[src/rtl/lift_motion_ctrl.sv]
`timescale 1ns/1ps
// lift_motion_ctrl
// Car-motion controller that sits directly behind the request queue registers.
// Collective scheduling: the car keeps its committed direction while requests
// lie ahead, then reverses. While the door is open it strobes the clear lines
// so the queue block drops the requests served at the current floor.
//
// Ports
//   clk              system clock, rising edge
//   reset            asynchronous, active-high reset
//   i_up_req_queue   pending hall-up requests, one bit per floor
//   i_dn_req_queue   pending hall-down requests, one bit per floor
//   i_flr_req_queue  pending in-car floor requests, one bit per floor
//   o_flr_pos        one-hot current floor
//   o_up_clr         clear up request at o_flr_pos (door open, going up)
//   o_dn_clr         clear down request at o_flr_pos (door open, going down)
//   o_flr_clr        clear car request at o_flr_pos (door open)
//   o_dir_up         committed direction, 1 = up
//   o_moving         car travelling between floors
//   o_door_open      door open
//   o_state          debug view of the FSM state register
module lift_motion_ctrl #(
  parameter int N_FLOORS      = 12,
  parameter int TRAVEL_CYCLES = 8,
  parameter int DOOR_CYCLES   = 16
) (
  input  logic                clk,
  input  logic                reset,
  input  logic [N_FLOORS-1:0] i_up_req_queue,
  input  logic [N_FLOORS-1:0] i_dn_req_queue,
  input  logic [N_FLOORS-1:0] i_flr_req_queue,
  output logic [N_FLOORS-1:0] o_flr_pos,
  output logic                o_up_clr,
  output logic                o_dn_clr,
  output logic                o_flr_clr,
  output logic                o_dir_up,
  output logic                o_moving,
  output logic                o_door_open,
  output logic [1:0]          o_state
);

  localparam logic [1:0] S_IDLE    = 2'd0;
  localparam logic [1:0] S_MOVE_UP = 2'd1;
  localparam logic [1:0] S_MOVE_DN = 2'd2;
  localparam logic [1:0] S_DOOR    = 2'd3;

  localparam int MAX_CYC = (TRAVEL_CYCLES > DOOR_CYCLES) ? TRAVEL_CYCLES : DOOR_CYCLES;
  localparam int TW      = $clog2(MAX_CYC + 1);
  localparam logic [TW-1:0] TRAVEL_LAST = TW'(TRAVEL_CYCLES - 1);
  localparam logic [TW-1:0] DOOR_LAST   = TW'(DOOR_CYCLES - 1);

  logic [1:0]          state, state_n;
  logic [N_FLOORS-1:0] pos, pos_n;
  logic                dir_up, dir_n;
  logic [TW-1:0]       timer, timer_n;

  logic [N_FLOORS-1:0] all_req;
  logic                in_move;
  logic                travel_done;
  logic [N_FLOORS-1:0] step_pos;
  logic [N_FLOORS-1:0] cand_pos;
  logic [N_FLOORS-1:0] below_m, above_m;
  logic                req_above, req_below, req_here;
  logic                flr_here, up_here, dn_here;
  logic                ahead, behind, hall_fwd, hall_back;
  logic                door_dir, at_end, stop_here, go_idle;

  assign all_req     = i_up_req_queue | i_dn_req_queue | i_flr_req_queue;
  assign in_move     = (state == S_MOVE_UP) || (state == S_MOVE_DN);
  assign travel_done = in_move && (timer == TRAVEL_LAST);

  // Shift is saturated at either end so pos can never leave the shaft.
  always_comb begin
    step_pos = pos;
    if (state == S_MOVE_UP && !pos[N_FLOORS-1]) step_pos = pos << 1;
    if (state == S_MOVE_DN && !pos[0])          step_pos = pos >> 1;
  end

  // All request decoding is done against the floor the car will be at after
  // this edge, so the stop decision at a terminal count sees the new floor.
  assign cand_pos = travel_done ? step_pos : pos;

  // For a one-hot vector, pos-1 sets exactly the bits below it.
  assign below_m = cand_pos - N_FLOORS'(1);
  assign above_m = ~(below_m | cand_pos);

  assign req_above = |(all_req & above_m);
  assign req_below = |(all_req & below_m);
  assign req_here  = |(all_req & cand_pos);
  assign flr_here  = |(i_flr_req_queue & cand_pos);
  assign up_here   = |(i_up_req_queue & cand_pos);
  assign dn_here   = |(i_dn_req_queue & cand_pos);

  // dir_up already equals the travel direction while moving.
  assign ahead     = dir_up ? req_above : req_below;
  assign behind    = dir_up ? req_below : req_above;
  assign hall_fwd  = dir_up ? up_here : dn_here;
  assign hall_back = dir_up ? dn_here : up_here;

  // Direction committed on door entry: it decides which hall call is cleared.
  assign door_dir  = (ahead | hall_fwd) ? dir_up :
                     (hall_back | behind) ? ~dir_up : dir_up;

  assign at_end    = dir_up ? cand_pos[N_FLOORS-1] : cand_pos[0];
  assign stop_here = flr_here | hall_fwd | (~ahead & req_here) | at_end;
  assign go_idle   = ~ahead & ~req_here;

  always_comb begin
    state_n = state;
    pos_n   = pos;
    dir_n   = dir_up;
    timer_n = timer;
    case (state)
      S_IDLE: begin
        timer_n = '0;
        if (req_here) begin
          state_n = S_DOOR;
          dir_n   = door_dir;
        end else if (req_above && (dir_up || !req_below)) begin
          state_n = S_MOVE_UP;
          dir_n   = 1'b1;
        end else if (req_below) begin
          state_n = S_MOVE_DN;
          dir_n   = 1'b0;
        end
      end
      S_MOVE_UP, S_MOVE_DN: begin
        if (travel_done) begin
          pos_n   = cand_pos;
          timer_n = '0;
          if (stop_here) begin
            state_n = S_DOOR;
            dir_n   = door_dir;
          end else if (go_idle) begin
            state_n = S_IDLE;
          end
        end else begin
          timer_n = timer + 1'b1;
        end
      end
      default: begin
        if (timer == DOOR_LAST) begin
          state_n = S_IDLE;
          timer_n = '0;
        end else begin
          timer_n = timer + 1'b1;
        end
      end
    endcase
  end

  always_ff @(posedge clk or posedge reset) begin
    if (reset) begin
      state  <= S_IDLE;
      pos    <= N_FLOORS'(1);
      dir_up <= 1'b1;
      timer  <= '0;
    end else begin
      state  <= state_n;
      pos    <= pos_n;
      dir_up <= dir_n;
      timer  <= timer_n;
    end
  end

  assign o_flr_pos   = pos;
  assign o_dir_up    = dir_up;
  assign o_moving    = in_move;
  assign o_door_open = (state == S_DOOR);
  assign o_flr_clr   = o_door_open;
  assign o_up_clr    = o_door_open & dir_up;
  assign o_dn_clr    = o_door_open & ~dir_up;
  assign o_state     = state;

endmodule

[config.mk]
export PLATFORM = asap7
export DESIGN_NAME = lift_motion_ctrl
export DESIGN_NICKNAME = d
export VERILOG_FILES = /design/src/rtl/lift_motion_ctrl.sv
export SDC_FILE = /design/constraint.sdc
export NUM_CORES = 1
export LEC_CHECK = 0
export BUFFER_PORTS_ARGS = -buffer_cell BUFx2_ASAP7_75t_R
export CAP_MARGIN = 5
export CORE_MARGIN = 2.5
export CORE_UTILIZATION = 57
export CORNER = BC
export CTS_CLUSTER_SIZE = 24
export DETAILED_ROUTE_END_ITERATION = 8
export GPL_TIMING_DRIVEN = 0
export PLACE_DENSITY = 0.82
export SKIP_LAST_GASP = 1
export SYNTH_ARGS = -nofsm -noshare
export SYNTH_HDL_FRONTEND = slang
export SYNTH_SLANG_ARGS = --single-unit
[constraint.sdc]
# times in ps, capacitances in fF
create_clock -name clk -period 500 [get_ports clk]
set_input_delay 50 -clock clk [delete_from_list [all_inputs] [get_ports clk]]
set_output_delay 50 -clock clk [all_outputs]
set_load 5 [all_outputs]
Yosys cells after proc, flatten, opt, wreduce, memory -nomap -nowiden
Index checks and enable logic that the tools add are counted.
{ "op_classes": {"add_sub_neg": 2, "n_eq_ne": 9, "n_mux": 27, "bitwise": 22, "reduce_logical": 22} }
{ "op_table": {"columns": ["operator", "count"], "rows": [
  ["bitwise AND 12 bit", 6],
  ["OR reduction 12 bit", 6],
  ["two-way mux 12 bit", 3],
  ["OR 12 bit", 3],
  ["two-way mux 2 bit", 7],
  ["two-way mux 1 bit", 12],
  ["NOT 12 bit", 1],
  ["subtractor 12 x 1 -> 12 bit (second input constant)", 1],
  ["two-way mux 5 bit", 2],
  ["case mux 5 bit (2 select lines)", 1],
  ["AND reduction 4 bit", 2],
  ["adder 5 x 1 -> 5 bit (second input constant)", 1],
  ["== test 5 x 3 -> 1 bit (second input constant)", 1],
  ["== test 5 x 4 -> 1 bit (second input constant)", 1],
  ["OR 1 bit", 5],
  ["bitwise AND 1 bit", 4],
  ["== test 2 bit (second input constant)", 2],
  ["logical AND 1 bit", 4],
  ["inequality test 2 bit (second input constant)", 2],
  ["inequality test 4 bit (second input constant)", 1],
  ["case mux 2 bit (2 select lines)", 1],
  ["zero test 1 bit", 3],
  ["inequality test 3 bit (second input constant)", 1],
  ["NOT 1 bit", 3],
  ["8 further kinds", 9]
]} }
{ "word_totals": {"ff_bits": 20, "input_bits": 38, "output_inout_bits": 20, "wordCells": 86} }

Depth between registers and ports, before layout
Gate-level depths: netlist of the first run.
{ "logic_depth": {"depth_word": 18, "ltp_mapped": 15, "depth_no_buf": 14} }

Least setup slack after synthesis of the first run
OpenSTA, ideal clock, no wires.
{ "synth_timing": {"path_kind": "register to register", "startpoint": "register state[1], in the netlist o_state[1]", "endpoint": "register state[1], in the netlist o_state[1]", "setup_ps": 15.1, "arrival_ps": 384.7, "required_ps": 484.9, "path_slack_ps": 100.2, "path_stages_with_launch": 15, "path_buffers": 0, "synth_period_minus_slack_ps": 399.8, "cell_sequence": "DFFASRHQNx1 -> XNOR2x2 -> INVx5 -> AND4x2 -> OAI21x1 -> AO32x1 -> INVx3 -> OR4x1 -> XNOR2x2 -> AOI211x1 -> AND5x2 -> NAND3x1 -> OA211x2 -> OA211x2 -> AOI21x1"} }
{ "synth_via": {"word_cells_on_any_way": 49} }
{ "synth_rtl": {"columns": ["item", "line", "text"], "rows": [
  ["start, declared", "52", "logic [1:0] state, state_n;"],
  ["start signal, assigned", "159", "state <= state_n;"],
  ["== test 2 x 1 -> 1 bit / == test 2 bit (equally long branches)", "69", "assign in_move = (state == S_MOVE_UP) || (state == S_MOVE_DN);"],
  ["logical OR 1 bit *", "69", null],
  ["named net o_moving", "37", "output logic o_moving,"],
  ["logical AND 1 bit *", "70", "assign travel_done = in_move && (timer == TRAVEL_LAST);"],
  ["two-way mux 12 bit", "81", "assign cand_pos = travel_done ? step_pos : pos;"],
  ["subtractor 12 x 1 -> 12 bit", "84", "assign below_m = cand_pos - N_FLOORS'(1);"],
  ["OR 12 bit", "85", "assign above_m = ~(below_m | cand_pos);"],
  ["NOT 12 bit", "85", null],
  ["bitwise AND 12 bit", "87", "assign req_above = |(all_req & above_m);"],
  ["OR reduction 12 bit", "87", null],
  ["two-way mux 1 bit", "95", "assign ahead = dir_up ? req_above : req_below;"],
  ["NOT 1 bit", "105, 106", null],
  ["bitwise AND 1 bit", "105", "assign stop_here = flr_here | hall_fwd | (~ahead & req_here) | at_end;"],
  ["OR 1 bit (2 in series)", "105", null],
  ["two-way mux 2 bit", "131", "if (stop_here) begin"],
  ["two-way mux 2 bit", "128", "if (travel_done) begin"],
  ["case mux 2 bit (2 select lines)", "113", "case (state)"]
]} }
The timed path passes the listed nets; every way through them passes the cells marked *. The select of a mux whose other input is x is not followed.
A chain may end at the register's enable or synchronous reset.

Final worst setup path of the first run
{ "layout_timing": {"startpoint": "register state[1], in the netlist o_state[1]", "endpoint": "register state[0], in the netlist o_state[0]"} }
{ "layout_via": {"elab_chain_cells": 18, "word_cells_on_any_way": 49} }
{ "layout_rtl": {"columns": ["item", "line", "text"], "rows": [
  ["== test 2 x 1 -> 1 bit", "69, 75, 113", null],
  ["logical AND 1 bit", "75", "if (state == S_MOVE_UP && !pos[N_FLOORS-1]) step_pos = pos << 1;"],
  ["two-way mux 12 bit", "75", null],
  ["two-way mux 12 bit", "76", "if (state == S_MOVE_DN && !pos[0]) step_pos = pos >> 1;"],
  ["two-way mux 12 bit", "81", null],
  ["subtractor 12 x 1 -> 12 bit", "84", null],
  ["OR 12 bit", "85", null],
  ["NOT 12 bit", "85", null],
  ["bitwise AND 12 bit", "87", null],
  ["OR reduction 12 bit", "87", null],
  ["two-way mux 1 bit", "95", null],
  ["NOT 1 bit", "105, 106", null],
  ["bitwise AND 1 bit", "105", null],
  ["OR 1 bit (2 in series)", "105", null],
  ["two-way mux 2 bit", "131", null],
  ["two-way mux 2 bit", "128", null],
  ["case mux 2 bit (2 select lines)", "113", null]
]} }
Several ways; a longest one is shown, not always the timed one. The select of a mux whose other input is x is not followed.

==> flow_summary_export.csv, run 1 <==
group,metric,value,unit
status,status,"completed",
routing,wl_m2,330,µm
clock_tree,postCtsSetupRepairBufs,0,
routing,m3_length,468,µm
worst_setup_path,worstSetupEndpointType,"flip-flop",
floorplanning,dieWidth,13.0,µm
sta,max_slew_margin,60.2,%
routing,drtPass1Iterations,3,
worst_setup_path,critical_path_arrival,462,ps
layout,nFillCells,375,
pwr,p_leak,0.0304,µW
clock_tree,clock_latency,35,ps
synth,yosys.cell_count.top_type,"OR3x1",
grt,grt_pass1_vias,3019,
layout,diodes,0,
sta,holdWs,40.5,ps
synth,yosys-top-cells-area,"DFFASRHQNx1 (21%), OR3x1 (8.0%), AND2x2 (5.8%)",
routing,finalWirelength,994,µm
floorplanning,design.portCount,58,
clock_tree,cts_resized,0,
clock_tree,root_buffer,"BUFx2",
synth,async_flop_share,100,%
sta,tns,0,ps
clock_tree,cts_max_level,1,
worst_setup_path,cp.required,524,ps
routing,viasPerCell,7.85,
clock_tree,cts_buffers,3,
pwr,power_density,5120,nW/µm²
grt,grt_pass1_wl,1530,µm
floorplanning,die_h,13.0,µm
synth,synth_common_cells,"OR3x1 (33), INVx1 (25), AND2x2 (24)",
synth,synth_top_cell_area_share,21.0,%
grt,grt_usage,6.87,%
routing,drt_iter0_drc,156,
place,io_buffers,57,
clock_tree,numClockSinks,20,
layout,drive_above_1_share,38.7,%
layout,fin_area,43.0,µm²
grt,grt_max_degree,21,
pwr,vdd_drop_max,1.44,mV
routing,wl_m4,175,µm
grt,grt_overflow,0,
place,dpl.hpwl,837,µm
synth,synth_ff_type,"DFFASRHQNx1",
layout,fin_nets,416,
sta,hold_violations,0,
sta,max_slew.worst_pin.slew,127,ps
routing,route.detailed.drc,0,
routing,wl_per_cell,2.30,µm
place,place_area,42.7,µm²
layout,area_growth,19.2,%
synth,synth_top_area_cell,"DFFASRHQNx1",
synth,ys_types,45,
clock_tree,cts_hold_buf,0,
synth,yosysWarnings,1,
worst_setup_path,worstSetupPathType,"reg -> reg",
sta,drv_slew,0,
floorplanning,die-area,168,µm²
sta,skew,3.12,ps
synth,synth_area,36.1,µm²
synth,syn_inst,297,
sta,setup_viol,0,
clock_tree,clock_path_buffers,2,
clock_tree,path_clk_slew,28,ps
synth,synth-seq-area-share,21.0,%
routing,ant_nets,0,
sta,fin_crit_sh,87.6,%
floorplanning,start_util,60.5,%
worst_setup_path,cp-start-kind,"flip-flop",
floorplanning,fp-row-count,28,
worst_setup_path,cp_max_fo,10,
flow_run,cap_violations,0,
sta,period_needed,438,ps
floorplanning,core,59.6,µm²
synth,synth_area_per_cell,0.121,µm²
sta,clock.fmax,2280,MHz
sta,rsz0062_at_grt,"false",
routing,vias,3397,
synth,ys_ff_latch,20,
hold_path,worstHoldPathType,"in -> async",
place,gp_congestion,0.593,
clock_tree,cts_tree,"built",
-- critical path, stage by stage, from the launching register on --
cell and delay (ps):
DFFASRHQNx1 50, XNOR2x2 38, INVx5 13, AND4x2 38, OAI21x1 28, AO32x1 43
INVx3 17, OR4x1 26, XNOR2x2 29, AOI211x1 12, AND5x2 39, NAND3x1 16
OA211x2 30, OA211x2 27, AOI22x1 11
-- registers in the layout (all words and copies together) (netlist names) --
register	cells
o_flr_pos	12
o_state	2
timer	5
o_dir_up	1
-- metrics by stage --
stage	cells	worst slack [ps]	power, µW	utilization [%]
after floorplan	316	100	169	-
final	433	62.2	220	72.1
after global routing	433	56.5	227	72.1
after global placement	429	73.7	189	71.6
after CTS	433	70.2	218	72.1
after detailed placement	429	73.1	190	71.6
-- layout by cell type (no fill, tap or decap), types with 4 or more instances in the layout --
cell type and instances:
AND2x2 24, AND3x1 13, AND4x1 9, AO21x1 16, AO221x1 6, AO222x2 5
AO22x1 10, AO31x2 5, AO32x1 9, AOI21x1 6, AOI22x1 4, BUFx2 71
DFFASRHQNx1 20, INVx1 25, INVx2 4, NAND2x1 22, NOR2x1 5, NOR3x1 4
OA211x2 5, OA21x2 7, OAI21x1 5, OR3x1 33, OR4x1 12, TIEHIx1 20
-- where the power goes --
| group | leakage, µW | switching [µW] | internal, µW |
|---|---|---|---|
| Sequential | 0.00202 | 5.36 | 42.0 |
| Combinational | 0.0282 | 75.1 | 68.0 |
| Clock | 0.000179 | 20.3 | 9.35 |
-- routing by layer --
layer	vias to the layer above	track usage [%]	part of all wire, %
M1	1274	-	-
M2	1830	14.2	33
M3	276	13.9	47
M4	17	4.22	18
M5	0	1.02	1.9
M6	0	0	0
M7	-	0	0
-- path summary, 6_finish.rpt --
path                                           start                   endpoint  slack, ps  depth (start not counted)
setup / recovery              o_state[1]$_DFFE_PP0P_     o_state[0]$_DFFE_PP0P_         62                         14
hold / removal                                 reset         timer[4]$_DFF_PP0_         40                          2
setup reg to reg              o_state[1]$_DFFE_PP0P_     o_state[0]$_DFFE_PP0P_         62                         14
hold reg to reg            o_flr_pos[10]$_DFFE_PP0P_  o_flr_pos[10]$_DFFE_PP0P_         56                          1
max in group asynchronous                      reset   o_flr_pos[0]$_DFFE_PP1P_        409                          2
min in group clk           o_flr_pos[10]$_DFFE_PP0P_  o_flr_pos[10]$_DFFE_PP0P_         56                          1
-- layout make-up --
cell class	instances	area, µm²	share of cell area (%)
multi-input combinational	230	25.7	59.9
sequential	20	7.58	17.6
tie	20	0.875	2.04
buffer	12	0.948	2.20
inverter	34	1.76	4.10
tap	56	1.63	3.80
timing repair buffer	57	4.16	9.67
clock inverter	1	0.0729	0.170
clock buffer	3	0.219	0.509
-- cell families after synthesis --
family / share of synthesized area, %
AO/OA/AOI/OAI: 33.1
flip-flops: 21.0
buffers and inverters: 7.52
other: 0.121
AND/OR/NAND/NOR: 36.0
XOR/XNOR: 2.26
No activity file was read; power rests on OpenSTA's default activity.
==> run 2, diff against run 1 <==
Settings changed: ABC_AREA from default to 1, CORE_UTILIZATION 57 to 59, PLACE_DENSITY 0.82 to 0.83.
==> flow_summary_export.csv, run 2 <==
group,metric,value,unit
floorplanning,start_util,62.1,%
layout,diodes,0,
floorplanning,dieWidth,14.1,µm
layout,drive_above_1_share,27.7,%
clock_tree,clock_latency,35,ps
grt,grt_max_degree,21,
routing,vias,3747,
routing,drtPass1Iterations,4,
routing,highest_layer,"M5",
layout,fin_nets,537,
synth,yosysWarnings,1,
layout,final_cell_mix,"BUFx2 (63), INVx1 (62), NAND2x1 (61)",
clock_tree,path_clk_slew,26,ps
sta,clock.fmax,2380,MHz
sta,setup_viol,0,
synth,synth-seq-area-share,15.7,%
floorplanning,design.portCount,58,
grt,grt_overflow,0,
layout,largest_reg_flops,12,
sta,hold_violations,0,
sta,fin_ws,79.0,ps
clock_tree,clock_path_buffers,2,
routing,ant_nets,0,
worst_setup_path,cp_max_fo,10,
routing,wl_m4,106,µm
place,post-place-ws,88.0,ps
worst_setup_path,cp.required,525,ps
clock_tree,numClockSinks,20,
routing,wl_m2,419,µm
sta,skew,2.89,ps
routing,route.detailed.drc,0,
synth,ys_types,38,
routing,drt_iter0_drc,50,
flow_run,cap_violations,0,
sta,max_slew_margin,57.3,%
place,place_inst,558,
layout,area_growth,15.0,%
hold_path,worstHoldPathType,"in -> async",
floorplanning,die-area,198,µm²
clock_tree,cts_buffers,3,
routing,viasPerCell,6.67,
routing,finalWirelength,1120,µm
clock_tree,postCtsSetupRepairBufs,0,
synth,async_flop_share,100,%
status,status,"completed",
worst_setup_path,critical_path_arrival,446,ps
synth,synth_common_cells,"INVx1 (62), NAND2x1 (61), NOR2x1 (49)",
grt,grt_pass1_vias,3587,
sta,period_needed,421,ps
worst_setup_path,worstSetupPathType,"reg -> reg",
synth,synth_area_per_cell,0.116,µm²
grt,grt_pass1_wl,1770,µm
floorplanning,core,77.9,µm²
layout,fin_area,55.6,µm²
worst_setup_path,cp-start-kind,"flip-flop",
grt,grt_usage,6.83,%
layout,stdcell_count,562,
layout,layout_commonest_cell,"BUFx2",
synth,synth_top_area_cell,"DFFASRHQNx1",
sta,rsz0062_at_grt,"false",
clock_tree,root_buffer,"BUFx2",
synth,synth_area,48.4,µm²
synth,ys_ff_latch,20,
place,gp_congestion,0.583,
sta,fin_crit_sh,84.2,%
place,place_area,55.2,µm²
clock_tree,cts_hold_buf,0,
clock_tree,cts_resized,0,
worst_setup_path,worstSetupEndpointType,"flip-flop",
clock_tree,cts_max_level,1,
synth,syn_inst,418,
synth,synth_ff_type,"DFFASRHQNx1",
synth,yosys-top-cells-area,"DFFASRHQNx1 (16%), NAND2x1 (11%), OAI21x1 (11%)",
layout,nFillCells,452,
synth,yosys.cell_count.top_type,"INVx1",
sta,drv_slew,0,
floorplanning,fp-row-count,32,
synth,synth_top_cell_area_share,15.7,%
place,dpl.hpwl,972,µm
clock_tree,cts_tree,"built",
place,io_buffers,57,
routing,wl_per_cell,1.99,µm
routing,m3_length,558,µm
floorplanning,die_h,14.1,µm
sta,max_slew.worst_pin.slew,137,ps
sta,tns,0,ps
[run 2: kinds of logic (layout without fill, tap and decap cells)]
logic type / after synthesis / after routing / synth area share, %
buffers and inverters: 83 / 144 / 10.0
and+or+nand+nor: 205 / 205 / 46.8
DFF: 20 / 20 / 15.7
other: 1 / 20 / 0.0904
AOI/OAI and AO/OA: 107 / 107 / 26.8
xor gates and xnor gates: 2 / 2 / 0.663
[run 2: worst paths after layout]
path                                     from                  endpoint  slack (ps)  cells past startpoint
max in group asynchronous               reset  o_flr_pos[0]$_DFFE_PP1P_         403                      2
min in group clk           timer[0]$_DFF_PP0_        timer[1]$_DFF_PP0_          53                      2
min reg2reg                timer[0]$_DFF_PP0_        timer[1]$_DFF_PP0_          53                      2
min                                     reset        timer[3]$_DFF_PP0_          40                      2
max reg2reg                timer[0]$_DFF_PP0_      o_dir_up$_DFFE_PP1P_          79                     22
max                        timer[0]$_DFF_PP0_      o_dir_up$_DFFE_PP1P_          79                     22
[run 2: layer usage]
metal  vias up  track usage [%]
M4          35             1.72
M7           -                0
M1        1493                -
M6           0                0
M5           0             1.49
M3         193             14.6
M2        2026             15.0
[run 2: stage by stage]
step / hold WS [ps] / util, %
2_1_floorplan: 49.3 / -
3_3_place_gp: 50.9 / 70.9
3_5_place_dp: 52.7 / 70.9
4_1_cts: 44.5 / 71.4
6_report: 40.3 / 71.4
5_1_grt: 42.5 / 71.4
[run 2: final cells by class]
| class | instances | area [µm²] | share of cell area, % |
|---|---|---|---|
| timing repair buffer | 57 | 4.16 | 7.47 |
| multi-input combinational | 314 | 35.9 | 64.6 |
| buffer | 11 | 1.39 | 2.49 |
| clock buffer | 4 | 0.394 | 0.708 |
| sequential | 20 | 7.58 | 13.6 |
| tap | 64 | 1.87 | 3.35 |
| tie | 20 | 0.875 | 1.57 |
| inverter | 72 | 3.46 | 6.21 |
[run 2: critical path, stage by stage (launching register included)]
cell,delay [ps]
DFFASRHQNx1,57
NOR2x2,16
NAND2x1,16
NOR2x1,18
NAND2x2,11
BUFx6f,18
NAND2x1,16
OAI21x1,28
NAND2x2,23
NOR2x2,25
NAND2x1,23
OAI21x1,10
AOI21x1,14
INVx1,13
NAND2x2,11
NOR2x2,9
AOI21x1,16
OAI21x1,16
NOR2x2,20
INVx3,8
NAND2x2,9
NOR3x1,12
NOR2x2,8
Power of run 2 is left out: the tool's default activity adds up to more than one toggle a clock period on the data nets, which glitch-free logic cannot reach.
